<file path="config.mk">
export PLATFORM = ihp-sg13g2
export DESIGN_NAME = rename_freelist_ctrl
export DESIGN_NICKNAME = d
export VERILOG_FILES = /design/src/rtl/rename_freelist_ctrl.sv
export SDC_FILE = /design/constraint.sdc
export NUM_CORES = 1
export LEC_CHECK = 0
export BUFFER_PORTS_ARGS = -buffer_cell sg13g2_buf_1
export CORE_UTILIZATION = 50
export DETAILED_ROUTE_END_ITERATION = 8
export GPL_TIMING_DRIVEN = 0
export PLACE_DENSITY = 0.76
export SETUP_SLACK_MARGIN = 0.2
export SLEW_MARGIN = 15
export SYNTH_ARGS = -nofsm -noshare
export SYNTH_HDL_FRONTEND = slang
export SYNTH_SLANG_ARGS = --single-unit
</file>
<file path="constraint.sdc">
create_clock -name Clk -period 3.2 [get_ports Clk]
set_clock_uncertainty 0.15 [all_clocks]
set_input_delay 0.16 -clock Clk [delete_from_list [all_inputs] [get_ports Clk]]
set_output_delay 0.16 -clock Clk [all_outputs]
set_load 0.02 [all_outputs]
</file>
<file path="src/rtl/rename_freelist_ctrl.sv">
// -----------------------------------------------------------------------------
// rename_freelist_ctrl
//
// Physical-register free list for the integer rename stage. Free tags live in a
// circular buffer addressed by three wrapping pointers:
//   head        - speculative allocate pointer (moves on grants)
//   commit_head - architecturally committed allocate pointer
//   tail        - release pointer (moves on retiring frees)
// Pointers carry one extra wrap bit so tail - head spans 0..DEPTH.
//
// After reset an init sequencer seeds INIT_COUNT tags (INIT_BASE + k*INIT_STRIDE)
// and then enters RUN. A flush rewinds head to commit_head and spends one RECOVER
// cycle without grants before returning to RUN.
//
// Ports:
//   Clk            clock
//   Rest           asynchronous active-low reset
//   AllocReq[1:0]  per-lane allocate request, bit0 = older lane
//   AllocGnt[1:0]  per-lane grant (combinational)
//   AllocTag0/1    tag offered to lane0 / lane1
//   FreeVld[1:0]   retiring-tag valid per slot
//   FreeTag0/1     retiring tags
//   CommitAllocNum allocations committed this cycle (0..2)
//   Flush          squash speculative allocations
//   Ready          RUN state and no flush this cycle
//   FreeCount      tail - head
//   FreeErr        one-cycle registered pulse on free overflow / commit past head
//   StallCnt       (only with FREELIST_STATS_EN) saturating count of stalled
//                  RUN cycles where a requesting lane was not granted
//
// Optional feature macro: FREELIST_STATS_EN
// -----------------------------------------------------------------------------
module rename_freelist_ctrl #(
    parameter int TAGW        = 7,
    parameter int DEPTH       = 32,
    parameter int PTRW        = 6,
    parameter int INIT_BASE   = 35,
    parameter int INIT_STRIDE = 4,
    parameter int INIT_COUNT  = 24
) (
    input  logic            Clk,
    input  logic            Rest,
    input  logic [1:0]      AllocReq,
    output logic [1:0]      AllocGnt,
    output logic [TAGW-1:0] AllocTag0,
    output logic [TAGW-1:0] AllocTag1,
    input  logic [1:0]      FreeVld,
    input  logic [TAGW-1:0] FreeTag0,
    input  logic [TAGW-1:0] FreeTag1,
    input  logic [1:0]      CommitAllocNum,
    input  logic            Flush,
    output logic            Ready,
    output logic [PTRW-1:0] FreeCount,
    output logic            FreeErr
`ifdef FREELIST_STATS_EN
    ,
    output logic [31:0]     StallCnt
`endif
);
    localparam int IDXW = $clog2(DEPTH);

    typedef enum logic [1:0] {
        ST_INIT    = 2'd0,
        ST_RUN     = 2'd1,
        ST_RECOVER = 2'd2
    } state_t;

    state_t          state_reg, state_next;
    logic [PTRW-1:0] head_reg, head_next;
    logic [PTRW-1:0] commit_head_reg, commit_head_next;
    logic [PTRW-1:0] tail_reg, tail_next;
    logic [PTRW-1:0] init_cnt_reg, init_cnt_next;
    logic            free_err_reg, free_err_next;

    // Tag storage; contents are deliberately not reset (the init sequencer seeds it)
    logic [TAGW-1:0] entry_mem [DEPTH];

    logic [PTRW-1:0] free_cnt;
    logic            seeding;
    logic            active;
    logic            run_alloc;
    logic            gnt0, gnt1;
    logic [1:0]      gnt_num;
    logic [1:0]      free_num;
    logic [PTRW:0]   free_sum;
    logic            free_drop;
    logic            free_ok;
    logic [PTRW-1:0] commit_dist;
    logic            commit_ovf;
    logic [PTRW-1:0] commit_adv;
    logic [PTRW-1:0] head_p1;
    logic [TAGW-1:0] seed_tag;
    logic            wr0_en, wr1_en;
    logic [IDXW-1:0] wr0_idx, wr1_idx;
    logic [TAGW-1:0] wr0_data;

    // FreeCount is derived from registered pointers only: frees landing this
    // cycle are not visible to this cycle's grants.
    assign free_cnt  = tail_reg - head_reg;
    assign seeding   = (state_reg == ST_INIT);
    assign active    = !seeding;
    assign run_alloc = (state_reg == ST_RUN) && !Flush;

    // In-order grant: lane1 can only take the second tag when lane0 is also
    // requesting and granted; a lone lane1 request takes the head tag.
    assign gnt0 = run_alloc && AllocReq[0] && (free_cnt >= PTRW'(1));
    assign gnt1 = run_alloc && AllocReq[1] &&
                  (AllocReq[0] ? (gnt0 && (free_cnt >= PTRW'(2)))
                               : (free_cnt >= PTRW'(1)));
    assign gnt_num  = {1'b0, gnt0} + {1'b0, gnt1};
    assign AllocGnt = {gnt1, gnt0};

    assign head_p1   = head_reg + PTRW'(1);
    assign AllocTag0 = entry_mem[head_reg[IDXW-1:0]];
    assign AllocTag1 = AllocReq[0] ? entry_mem[head_p1[IDXW-1:0]]
                                   : entry_mem[head_reg[IDXW-1:0]];

    // A cycle whose frees would overfill the buffer is dropped as a whole
    assign free_num  = {1'b0, FreeVld[0]} + {1'b0, FreeVld[1]};
    assign free_sum  = {1'b0, free_cnt} + (PTRW+1)'(free_num);
    assign free_drop = free_sum > (PTRW+1)'(DEPTH);
    assign free_ok   = active && !free_drop;

    // Commit may not overtake the speculative head; saturate there instead
    assign commit_dist = head_reg - commit_head_reg;
    assign commit_ovf  = PTRW'(CommitAllocNum) > commit_dist;
    assign commit_adv  = commit_ovf ? head_reg
                                    : commit_head_reg + PTRW'(CommitAllocNum);

    assign seed_tag = TAGW'(INIT_BASE + INIT_STRIDE * int'(init_cnt_reg));

    // Two write ports: port0 serves seeding or free slot 0, port1 serves free
    // slot 1 compacted behind slot 0.
    assign wr0_en   = seeding || (free_ok && FreeVld[0]);
    assign wr0_idx  = tail_reg[IDXW-1:0];
    assign wr0_data = seeding ? seed_tag : FreeTag0;
    assign wr1_en   = free_ok && FreeVld[1];
    assign wr1_idx  = tail_reg[IDXW-1:0] + IDXW'(FreeVld[0]);

    always_ff @(posedge Clk) begin
        if (wr0_en) entry_mem[wr0_idx] <= wr0_data;
        if (wr1_en) entry_mem[wr1_idx] <= FreeTag1;
    end

    always_comb begin
        state_next       = state_reg;
        head_next        = head_reg;
        commit_head_next = commit_head_reg;
        tail_next        = tail_reg;
        init_cnt_next    = init_cnt_reg;
        free_err_next    = 1'b0;
        case (state_reg)
            ST_INIT: begin
                tail_next     = tail_reg + PTRW'(1);
                init_cnt_next = init_cnt_reg + PTRW'(1);
                if (init_cnt_reg == PTRW'(INIT_COUNT - 1)) state_next = ST_RUN;
            end
            default: begin
                commit_head_next = commit_adv;
                tail_next        = tail_reg + (free_drop ? PTRW'(0) : PTRW'(free_num));
                free_err_next    = free_drop || commit_ovf;
                if (Flush) begin
                    // Rewind to the commit point including this cycle's commits
                    head_next  = commit_adv;
                    state_next = ST_RECOVER;
                end else begin
                    head_next  = head_reg + PTRW'(gnt_num);
                    state_next = ST_RUN;
                end
            end
        endcase
    end

    always_ff @(posedge Clk or negedge Rest) begin
        if (!Rest) begin
            state_reg       <= ST_INIT;
            head_reg        <= '0;
            commit_head_reg <= '0;
            tail_reg        <= '0;
            init_cnt_reg    <= '0;
            free_err_reg    <= 1'b0;
        end else begin
            state_reg       <= state_next;
            head_reg        <= head_next;
            commit_head_reg <= commit_head_next;
            tail_reg        <= tail_next;
            init_cnt_reg    <= init_cnt_next;
            free_err_reg    <= free_err_next;
        end
    end

    assign Ready     = (state_reg == ST_RUN) && !Flush;
    assign FreeCount = free_cnt;
    assign FreeErr   = free_err_reg;

`ifdef FREELIST_STATS_EN
    logic [31:0] stall_cnt_reg;

    always_ff @(posedge Clk or negedge Rest) begin
        if (!Rest) begin
            stall_cnt_reg <= '0;
        end else if (run_alloc && ((AllocReq & ~AllocGnt) != 2'b00) &&
                     (stall_cnt_reg != 32'hFFFF_FFFF)) begin
            stall_cnt_reg <= stall_cnt_reg + 32'd1;
        end
    end

    assign StallCnt = stall_cnt_reg;
`endif

endmodule

</file>
==> results of run 1 <==
## critical path: cells and delay by family, from the launching register on
kind | cells | cell delay (ps)
AOI/OAI and AO/OA | 3 | 410
and+or+nand+nor | 1 | 110
muxes | 1 | 130
DFF | 1 | 170
buffers and inverters | 7 | 1490
## final cells by class
class	count	area [um2]	share of cell area
Buffer	249	2590	0.0695
Clock buffer	42	1710	0.0459
Inverter	67	370	0.00994
Multi-Input combinational cell	1076	17300	0.464
Sequential cell	251	12300	0.330
Tie cell	224	1630	0.0436
Timing Repair Buffer	154	1360	0.0365
## placed cells by master, fill, tap and decap left out, types with 27 or more instances in the layout
cell type / synthesis / routed
o21ai_1: 80 / 80
mux4_1: 127 / 127
nor2_1: 61 / 60
a22oi_1: 61 / 61
buf_4: 61 / 76
and2_1: 42 / 42
buf_8: 12 / 27
a21oi_1: 76 / 75
nand2b_1: 29 / 29
nand2_1: 46 / 46
inv_1: 66 / 64
buf_2: 43 / 66
tiehi: 1 / 224
dfrbpq_1: 251 / 251
buf_1: 132 / 240
mux2_1: 377 / 377
buf_16: 1 / 34
## per-stage QoR
stage / hold WS, ps / util / setup slack [ps]
6_report: 41.2 / 0.578 / 268
5_1_grt: 31.3 / 0.578 / 204
4_1_cts: 15.0 / 0.576 / 186
3_5_place_dp: 124 / 0.547 / -585
3_3_place_gp: 119 / 0.534 / 305
2_1_floorplan: 107 / - / 1010
## metal layers
metal   vias up  global-route usage  wire, um
Metal5        -             0.00138       939
Metal4       79              0.0141      8280
Metal3      965               0.228     41100
Metal2     7386               0.324     41100
Metal1     6860                   -         -
## cell families after synthesis
group | Yosys count | share of synthesized area
other | 1 | 0.000223
muxes | 504 | 0.359
and+or+nand+nor | 289 | 0.0797
DFF | 251 | 0.378
xor gates and xnor gates | 36 | 0.0161
AOI/OAI and AO/OA | 247 | 0.0766
buffers and inverters | 316 | 0.0901
## report_power, final
group	total, mW	switching, mW	internal (mW)
clock network	2.69	0.983	1.70
registers	7.03	0.775	6.26
logic	10.2	5.24	4.98
## worst max-delay path by stage
| stage | start | to | slack, ps | cells after the start |
|---|---|---|---|---|
| after floorplan | head_reg[0] | entry_mem[28][2] | 1010 | 17 |
| after global routing | head_reg[0] | entry_mem[3][3] | 200 | 20 |
| after global placement | head_reg[0] | AllocTag1[1] | 300 | 10 |
| after CTS | head_reg[0] | AllocTag1[1] | 190 | 14 |
| final | head_reg[2] | AllocTag1[2] | 270 | 12 |
| after detailed placement | head_reg[0] | AllocTag1[1] | -590 | 15 |
## timing repair
item | CTS | global route
gates cloned | 0 | 0
resized for setup | 45 | 30
setup buffers | 0 | 0
endpoints found under the setup margin | 26 | 56
hold buffers | 2 | 0
hold endpoints to repair | 2 | 0
==> key figures, run 1 <==
Critical path
  • R2r endpoint: entry_mem[27][5]
  • Critical Path RT: 2890 ps
  • Setup CP Type: reg -> out
  • CP max stage delay: 410 ps
  • Crit path cell chain: buf_4, buf_1, buf_1, buf_1, buf_1, buf_1, nor2_1, o21ai_1, a221oi_1, a21oi_2, mux2_1, buf_1
  • Reg2Reg Depth: 17
  • WP data arrival: 2620 ps
  • Most used cell along the critical path: buf_1
  • Slowest cell on crit path: buf_1
  • Launch point of the worst reg-to-reg path: tail_reg[2]
  • Critical path capture point type: output port
  • Worst setup SP type: flip-flop
  • CP max FO: 8
  • R2R Setup Slk: 330 ps

STA
  • Max-fanout violation count: 0
  • Final hold violations: 0
  • Max Fclk: 341 MHz
  • Final setup vio count: 0
  • Setup TNS: 0 ps
  • Max_slew headroom: 0.784
  • Minimum clock period: 2930 ps
  • Final Cycle Share: 0.916
  • Slew @ Worst Pin: 541 ps
  • Pins over their slew limit: 0
  • RSZ-0062 raised after global routing: no

Global route
  • Initial antenna violation count: 0
  • Vias in the first global route: 14.9k
  • Global-route wire length before repair: 129,000 um
  • Pin count of the biggest net entering global routing: 9
  • Total track usage: 0.139
  • Total gr overflow: 0

Synthesis
  • Ranking of synthesized cells by area: dfrbpq_1, mux2_1, mux4_1
  • Register bit total from synthesis: 251
  • Post-Synthesis Cells: 1,644
  • Mapped cell area: 32,500 um2
  • Count leader, synth: mux2_1
  • Top post-synthesis cells by count: mux2_1, dfrbpq_1, buf_1
  • Synthesized area per cell: 19.8 um2
  • Synth unique cells: 38
  • Primary FF master, synth: dfrbpq_1
  • Synth top area share: 0.378
  • Synthesis Warnings: 1
  • Synth area leader: dfrbpq_1
  • Sequential share of the synthesized area: 0.378

Finish
  • Max reg flops: 224
  • Share of cells above drive strength 1: 0.108
  • Fillers: 3,257
  • Nets: 2,087
  • Syn-to-layout area delta: 14.5%
  • Final std cell area, no fill: 37,200 um2
  • Largest Register: entry_mem
  • Layout Cells excl Fill: 2,063
  • Diode count: 0

Clock network
  • Clock transition at path regs: 30 ps
  • Clock tree buffer depth: 3
  • Clock sinks: 251
  • Root Buffer: buf_8
  • TritonCTS Buffers: 41
  • H-tree levels: 3
  • Worst skew pair latency: 310 ps
  • CTS tree: done

Run
  • Maxcap violations: 0

Min path
  • Worst Hold Launch: CommitAllocNum[0]
  • Worst Hold Class: in -> reg
  • Hold Path Sink: commit_head_reg[0]
  • Hold path cells: 3

Drt
  • Final ANT Viol Nets: 0
  • WL final: 91,500 um
  • Drt pass-1 iters: 5
  • Vias post-DR: 15.3k
  • Vias per cell: 7.41
  • Avg WL per Cell: 44.3 um
  • Starting DRT DRC Count: 1,409
  • Remaining DRCs: 0

Floorplan
  • Die footprint: 84,100 um2
  • FP Rows: 67
  • CORE AREA: 64,400 um2
  • Tapcells: 0
  • IO Pins: 47
  • Initial Util: 0.505
  • Die height: 290 um
  • Die span in x: 290 um

Power and ir drop
  • Peak supply drop: 11,200 uV
  • Pleak: 1970 nW
  • Power per cell area: 535 nW/um2
  • Total design power: 19.9 mW

Placement
  • Count of input and output buffers: 34
  • Routability cong.: 0.518
  • Placed Cells: 2,019
  • Detailed Place HPWL: 72,500 um
  • Placed instance area: 35,200 um2

Status
  • Status: finished clean
Power figures use the tool's default switching activity.
==> inputs of run 2 (changes only) <==
CORE_UTILIZATION = 47   (was 50)
PLACE_DENSITY = 0.73   (was 0.76)
==> key figures, run 2 (synthesized netlist as in run 1, its figures left out) <==
Status
  • Status: finished clean

STA
  • Final Cycle Share: 0.926 (+0.00937)
  • Slew @ Worst Pin: 570 ps (+29.3 ps)
  • Final setup vio count: 0 (unchanged)
  • RSZ-0062 raised after global routing: yes
  • Minimum clock period: 2960 ps (+30.0 ps)
  • Worst Setup Slack, final: 238 ps (-30.0 ps)
  • Max Fclk: 338 MHz (-1.0%)
  • Final hold violations: 0 (unchanged)
  • Setup TNS: 0 ps (unchanged)
  • Hold Slack: 27.7 ps (-13.5 ps)
  • Max_slew headroom: 0.773 (-0.0117)
  • Max-fanout violation count: 0 (unchanged)
  • Pins over their slew limit: 0 (unchanged)

Floorplan
  • Die footprint: 88,800 um2 (+5.6%)
  • IO Pins: 47 (unchanged)
  • Initial Util: 0.475 (-0.0299)
  • Die span in x: 298 um (+2.8%)
  • Die height: 298 um (+2.8%)
  • CORE AREA: 68,500 um2 (+6.3%)
  • FP Rows: 69 (+3.0%)
  • Tapcells: 0 (unchanged)

Finish
  • Nets: 2,088 (+0.048%)
  • Commonest cells after routing, fill and taps aside: mux2_1, dfrbpq_1, buf_1
  • Share of cells above drive strength 1: 0.106 (-0.00247)
  • Max reg flops: 224 (unchanged)
  • Diode count: 0 (unchanged)
  • Most common cell after layout, fill and taps aside: mux2_1
  • Fillers: 3,577 (+9.8%)
  • Largest Register: entry_mem
  • Syn-to-layout area delta: 14.5% (about the same)
  • Post-layout util: 0.544 (-0.0344)

Critical path
  • CP Launch Point: head_reg[1]
  • Reg2Reg Depth: 17 (unchanged)
  • R2r endpoint: entry_mem[27][2]
  • Setup CP Type: reg -> out
  • WP data arrival: 2650 ps (+30 ps)
  • Critical path capture point type: output port
  • Worst setup SP type: flip-flop
  • Launch point of the worst reg-to-reg path: head_reg[2]
  • CP max FO: 8 (unchanged)
  • R2R Setup Slk: 330 ps (about the same)
  • Critical Path RT: 2890 ps (about the same)

Clock network
  • Worst skew pair latency: 300 ps (about the same)
  • H-tree levels: 3 (unchanged)
  • Root Buffer: buf_8
  • CTS tree: done
  • Clock transition at path regs: 30 ps (about the same)
  • Clock tree buffer depth: 3 (unchanged)
  • Clock sinks: 251 (unchanged)
  • TritonCTS Buffers: 41 (unchanged)

Placement
  • Count of input and output buffers: 34 (unchanged)
  • Detailed Place HPWL: 72,800 um (+0.50%)
  • Pre-CTS setup slack: -507 ps (+78.5 ps)
  • Routability cong.: 0.496 (-4.3%)

Min path
  • Worst Hold Class: in -> reg
  • Hold Path Sink: entry_mem[4][6]
  • Worst Hold Launch: FreeTag1[6]
  • Hold path cells: 2 (-1)

Global route
  • Total track usage: 0.132 (-0.00706)
  • Global-route wire length before repair: 129,000 um (+0.30%)
  • Pin count of the biggest net entering global routing: 9 (unchanged)
  • Initial antenna violation count: 0 (unchanged)
  • Total gr overflow: 0 (unchanged)
  • Vias in the first global route: 15.0k (+1.1%)

Drt
  • Vias post-DR: 15.2k (-0.46%)
  • Drt pass-1 iters: 5 (unchanged)
  • WL final: 91,500 um (about the same)
  • Metal3 wire length: 41,800 um (+1.7%)
  • Starting DRT DRC Count: 1,172 (-17%)
  • Final ANT Viol Nets: 0 (unchanged)
  • Avg WL per Cell: 44.3 um (about the same)
  • Remaining DRCs: 0 (unchanged)
  • Vias per cell: 7.37 (-0.51%)
  • Metal2 wire length: 39,900 um (-3.1%)
  • Metal4 routed WL: 9040 um (+9.3%)

Run
  • Maxcap violations: 0 (unchanged)

Power and ir drop
  • Psw: 6.96 mW (-0.45%)
  • Switching part of the total power: 0.350 (-0.000810)
  • Int Pwr: 12.9 mW (about the same)
  • Clk pwr share: 0.135 (about the same)
  • Seq pwr share: 0.353 (about the same)
  • Logic pwr share: 0.512 (about the same)
  • Power per cell area: 534 nW/um2 (-0.18%)
  • Pleak: 2220 nW (+13%)
  • Peak supply drop: 16,300 uV (+45%)
run 2: changes by cell type in the layout (fill, tap and decap cells not counted), sizes merged:
cell | previous run | this run
buf | 443 | 444
run 2: critical path: stages (launching register included):
cell,delay (ps)
dfrbpq_1,190
buf_8,80
buf_2,90
buf_4,140
buf_1,100
buf_1,190
buf_1,260
buf_2,300
mux4_1,330
mux4_1,270
o21ai_1,150
a21oi_1,100
buf_1,150
run 2: how the worst max path moves through the flow:
stage | cells after the start | slack (ps) | end
2_1_floorplan | 17 | 1010 | entry_mem[28][2]
3_3_place_gp | 10 | 330 | AllocTag1[1]
3_5_place_dp | 15 | -510 | AllocTag1[1]
4_1_cts | 15 | 180 | AllocTag1[1]
5_1_grt | 15 | 150 | AllocTag1[1]
6_report | 12 | 240 | AllocTag1[1]
run 2: power by group through the flow:
stage | Sequential, mW | Combinational (mW) | Clock, mW
3_5_place_dp | 7.01 | 9.76 | 0
4_1_cts | 6.98 | 9.90 | 2.66
2_1_floorplan | 6.71 | 6.99 | 0
3_3_place_gp | 6.95 | 9.21 | 0
6_report | 7.02 | 10.2 | 2.69
5_1_grt | 7.10 | 10.7 | 2.77
run 2: metal layers:
layer / up-vias / track usage / part of all wire
Metal1: 6882 / - / -
Metal2: 7360 / 0.294 / 0.44
Metal3: 932 / 0.217 / 0.46
Metal4: 46 / 0.0237 / 0.099
Metal5: - / 0.00359 / 0.0084
run 2: what timing repair did:
item,4_1_cts,5_1_grt
pin swaps,0,2
gates resized for setup,48,20
hold endpoints to repair,3,0
hold buffers,2,0
setup endpoints to repair,28,42
setup buffers,0,1
run 2: layout make-up:
class                      instances  area, um2  area share
multi-input combinational       1076      17300       0.465
inverter                          67        368     0.00989
buffer                           249       2590      0.0696
sequential                       251      12300       0.330
timing repair buffer             155       1340      0.0360
clock buffer                      42       1710      0.0459
tie                              224       1630      0.0437
run 2: stage by stage:
step | std cells | area [um2] | total power, mW
6_report | 2064 | 37200 | 19.9
2_1_floorplan | 1867 | 34100 | 13.7
4_1_cts | 2063 | 37100 | 19.5
3_5_place_dp | 2019 | 35200 | 16.8
3_3_place_gp | 1901 | 34400 | 16.2
5_1_grt | 2064 | 37200 | 20.6
==> inputs of run 3 (changes only) <==
--- a/constraint.sdc
+++ b/constraint.sdc
@@ -3,3 +3,3 @@
 set_input_delay 0.16 -clock Clk [delete_from_list [all_inputs] [get_ports Clk]]
 set_output_delay 0.16 -clock Clk [all_outputs]
-set_load 0.02 [all_outputs]
+set_load 0.005 [all_outputs]
==> key figures, run 3 (synthesized netlist as in run 1, its figures left out) <==
Drt
  • Drt pass-1 iters: 5 (unchanged)
  • Final ANT Viol Nets: 0 (unchanged)
  • Remaining DRCs: 0 (unchanged)
  • Starting DRT DRC Count: 1,377 (+17%)
  • Vias post-DR: 15.2k (-0.066%)
  • WL final: 91,600 um (about the same)
  • Vias per cell: 7.37 (about the same)
  • Avg WL per Cell: 44.4 um (about the same)

Finish
  • Max reg flops: 224 (unchanged)
  • Layout Cells excl Fill: 2,064 (unchanged)
  • Commonest cells after routing, fill and taps aside: mux2_1, dfrbpq_1, buf_1
  • Fillers: 3,581 (+0.11%)
  • Share of cells above drive strength 1: 0.106 (unchanged)
  • Nets: 2,088 (unchanged)
  • Final std cell area, no fill: 37,200 um2 (about the same)
  • Most common cell after layout, fill and taps aside: mux2_1
  • Largest Register: entry_mem
  • Syn-to-layout area delta: 14.4% (about the same)
  • Diode count: 0 (unchanged)

Critical path
  • WP data arrival: 2580 ps (-70 ps)
  • Critical Path RT: 2890 ps (about the same)
  • Worst setup SP type: flip-flop
  • Setup CP Type: reg -> out
  • CP max FO: 8 (unchanged)
  • Critical path capture point type: output port

Floorplan
  • Die span in x: 298 um (unchanged)
  • IO Pins: 47 (unchanged)
  • Die footprint: 88,800 um2 (unchanged)
  • CORE AREA: 68,500 um2 (unchanged)
  • Tapcells: 0 (unchanged)
  • Die height: 298 um (unchanged)
  • FP Rows: 69 (unchanged)
  • Initial Util: 0.475 (unchanged)

Placement
  • Routability cong.: 0.496 (unchanged)
  • Placed instance area: 35,200 um2 (unchanged)
  • Placed Cells: 2,019 (unchanged)
  • Detailed Place HPWL: 72,800 um (unchanged)
  • Count of input and output buffers: 34 (unchanged)

Power and ir drop
  • Peak supply drop: 16,500 uV (+1.0%)
  • Power per cell area: 529 nW/um2 (-0.99%)
  • Pleak: 2220 nW (about the same)

Global route
  • Global-route wire length before repair: 129,000 um (about the same)
  • Total gr overflow: 0 (unchanged)
  • Total track usage: 0.132 (about the same)
  • Vias in the first global route: 15.0k (unchanged)
  • Initial antenna violation count: 0 (unchanged)
  • Pin count of the biggest net entering global routing: 9 (unchanged)

Min path
  • Worst Hold Class: in -> reg

STA
  • RSZ-0062 raised after global routing: no
  • Pins over their slew limit: 0 (unchanged)
  • Final Cycle Share: 0.903 (-0.0224)
  • Max Fclk: 346 MHz (+2.5%)
  • Max_slew headroom: 0.774 (+0.00107)
  • Hold Slack: 9.95 ps (-17.7 ps)
  • Slew @ Worst Pin: 568 ps (-2.68 ps)
  • Max-fanout violation count: 0 (unchanged)
  • Minimum clock period: 2890 ps (-71.6 ps)
  • Final hold violations: 0 (unchanged)
  • Final setup vio count: 0 (unchanged)

Status
  • Status: finished clean

Clock network
  • TritonCTS Buffers: 41 (unchanged)
  • Worst skew pair latency: 300 ps (about the same)
  • H-tree levels: 3 (unchanged)
  • CTS tree: done
  • Clock transition at path regs: 30 ps (about the same)
  • Root Buffer: buf_8
  • Clock sinks: 251 (unchanged)
  • Clock tree buffer depth: 3 (unchanged)

Run
  • Maxcap violations: 0 (unchanged)
[run 3: critical path, stage by stage, from the launching register on]
cell and delay, ps:
dfrbpq_1 210, buf_16 90, buf_2 110, buf_2 130, buf_4 150, buf_1 240, buf_2 310, mux4_1 310
mux4_1 220, mux2_1 190, nor2_1 80, a21oi_1 100, buf_1 130
[run 3: per-layer routing]
| metal | global-route usage | routed length (um) | vias to the layer above |
|---|---|---|---|
| Metal4 | 0.0237 | 8970 | 57 |
| Metal2 | 0.293 | 40000 | 7324 |
| Metal1 | - | - | 6885 |
| Metal3 | 0.217 | 41700 | 944 |
| Metal5 | 0.00359 | 903 | - |
[run 3: final cells by class]
cell class / instances / area, um2 / share of cell area
Multi-Input combinational cell: 1076 / 17300 / 0.465
Inverter: 67 / 368 / 0.00990
Tie cell: 224 / 1630 / 0.0437
Timing Repair Buffer: 155 / 1330 / 0.0357
Buffer: 249 / 2590 / 0.0696
Clock buffer: 42 / 1710 / 0.0459
Sequential cell: 251 / 12300 / 0.330
[run 3: where the power goes]
part	internal [mW]	switching [mW]	total (mW)
registers	6.26	0.758	7.01
clock network	1.70	0.988	2.69
logic	4.96	5.02	9.98
[run 3: worst paths after layout]
kind                       depth (start not counted)               end             from  slack (ps)
min                                                2   entry_mem[4][6]      FreeTag1[6]          10
min in group asynchronous                          2      state_reg[1]             Rest         280
max reg2reg                                       17  entry_mem[27][2]      head_reg[2]         340
max                                               12      AllocTag1[6]      head_reg[0]         310
min reg2reg                                        1   init_cnt_reg[5]  init_cnt_reg[5]         130
max in group asynchronous                          5           FreeErr             Rest        1710
[run 3: through the flow]
| step | power, mW | TNS [ps] | util | setup slack [ps] |
|---|---|---|---|---|
| floorplan | 13.5 | 0 | - | 1010 |
| global placement | 16.0 | 0 | 0.502 | 370 |
| detailed placement | 16.6 | -2400 | 0.515 | -469 |
| CTS | 19.4 | 0 | 0.542 | 184 |
| global route | 20.4 | 0 | 0.543 | 187 |
| finish | 19.7 | 0 | 0.543 | 309 |
[run 3: repair_timing]
action	CTS	global route
setup endpoints to repair	28	42
hold buffers	2	0
gates resized for setup	41	25
pin swaps	0	1
gates cloned	0	0
endpoints found under the hold margin	3	0
setup buffers	0	1
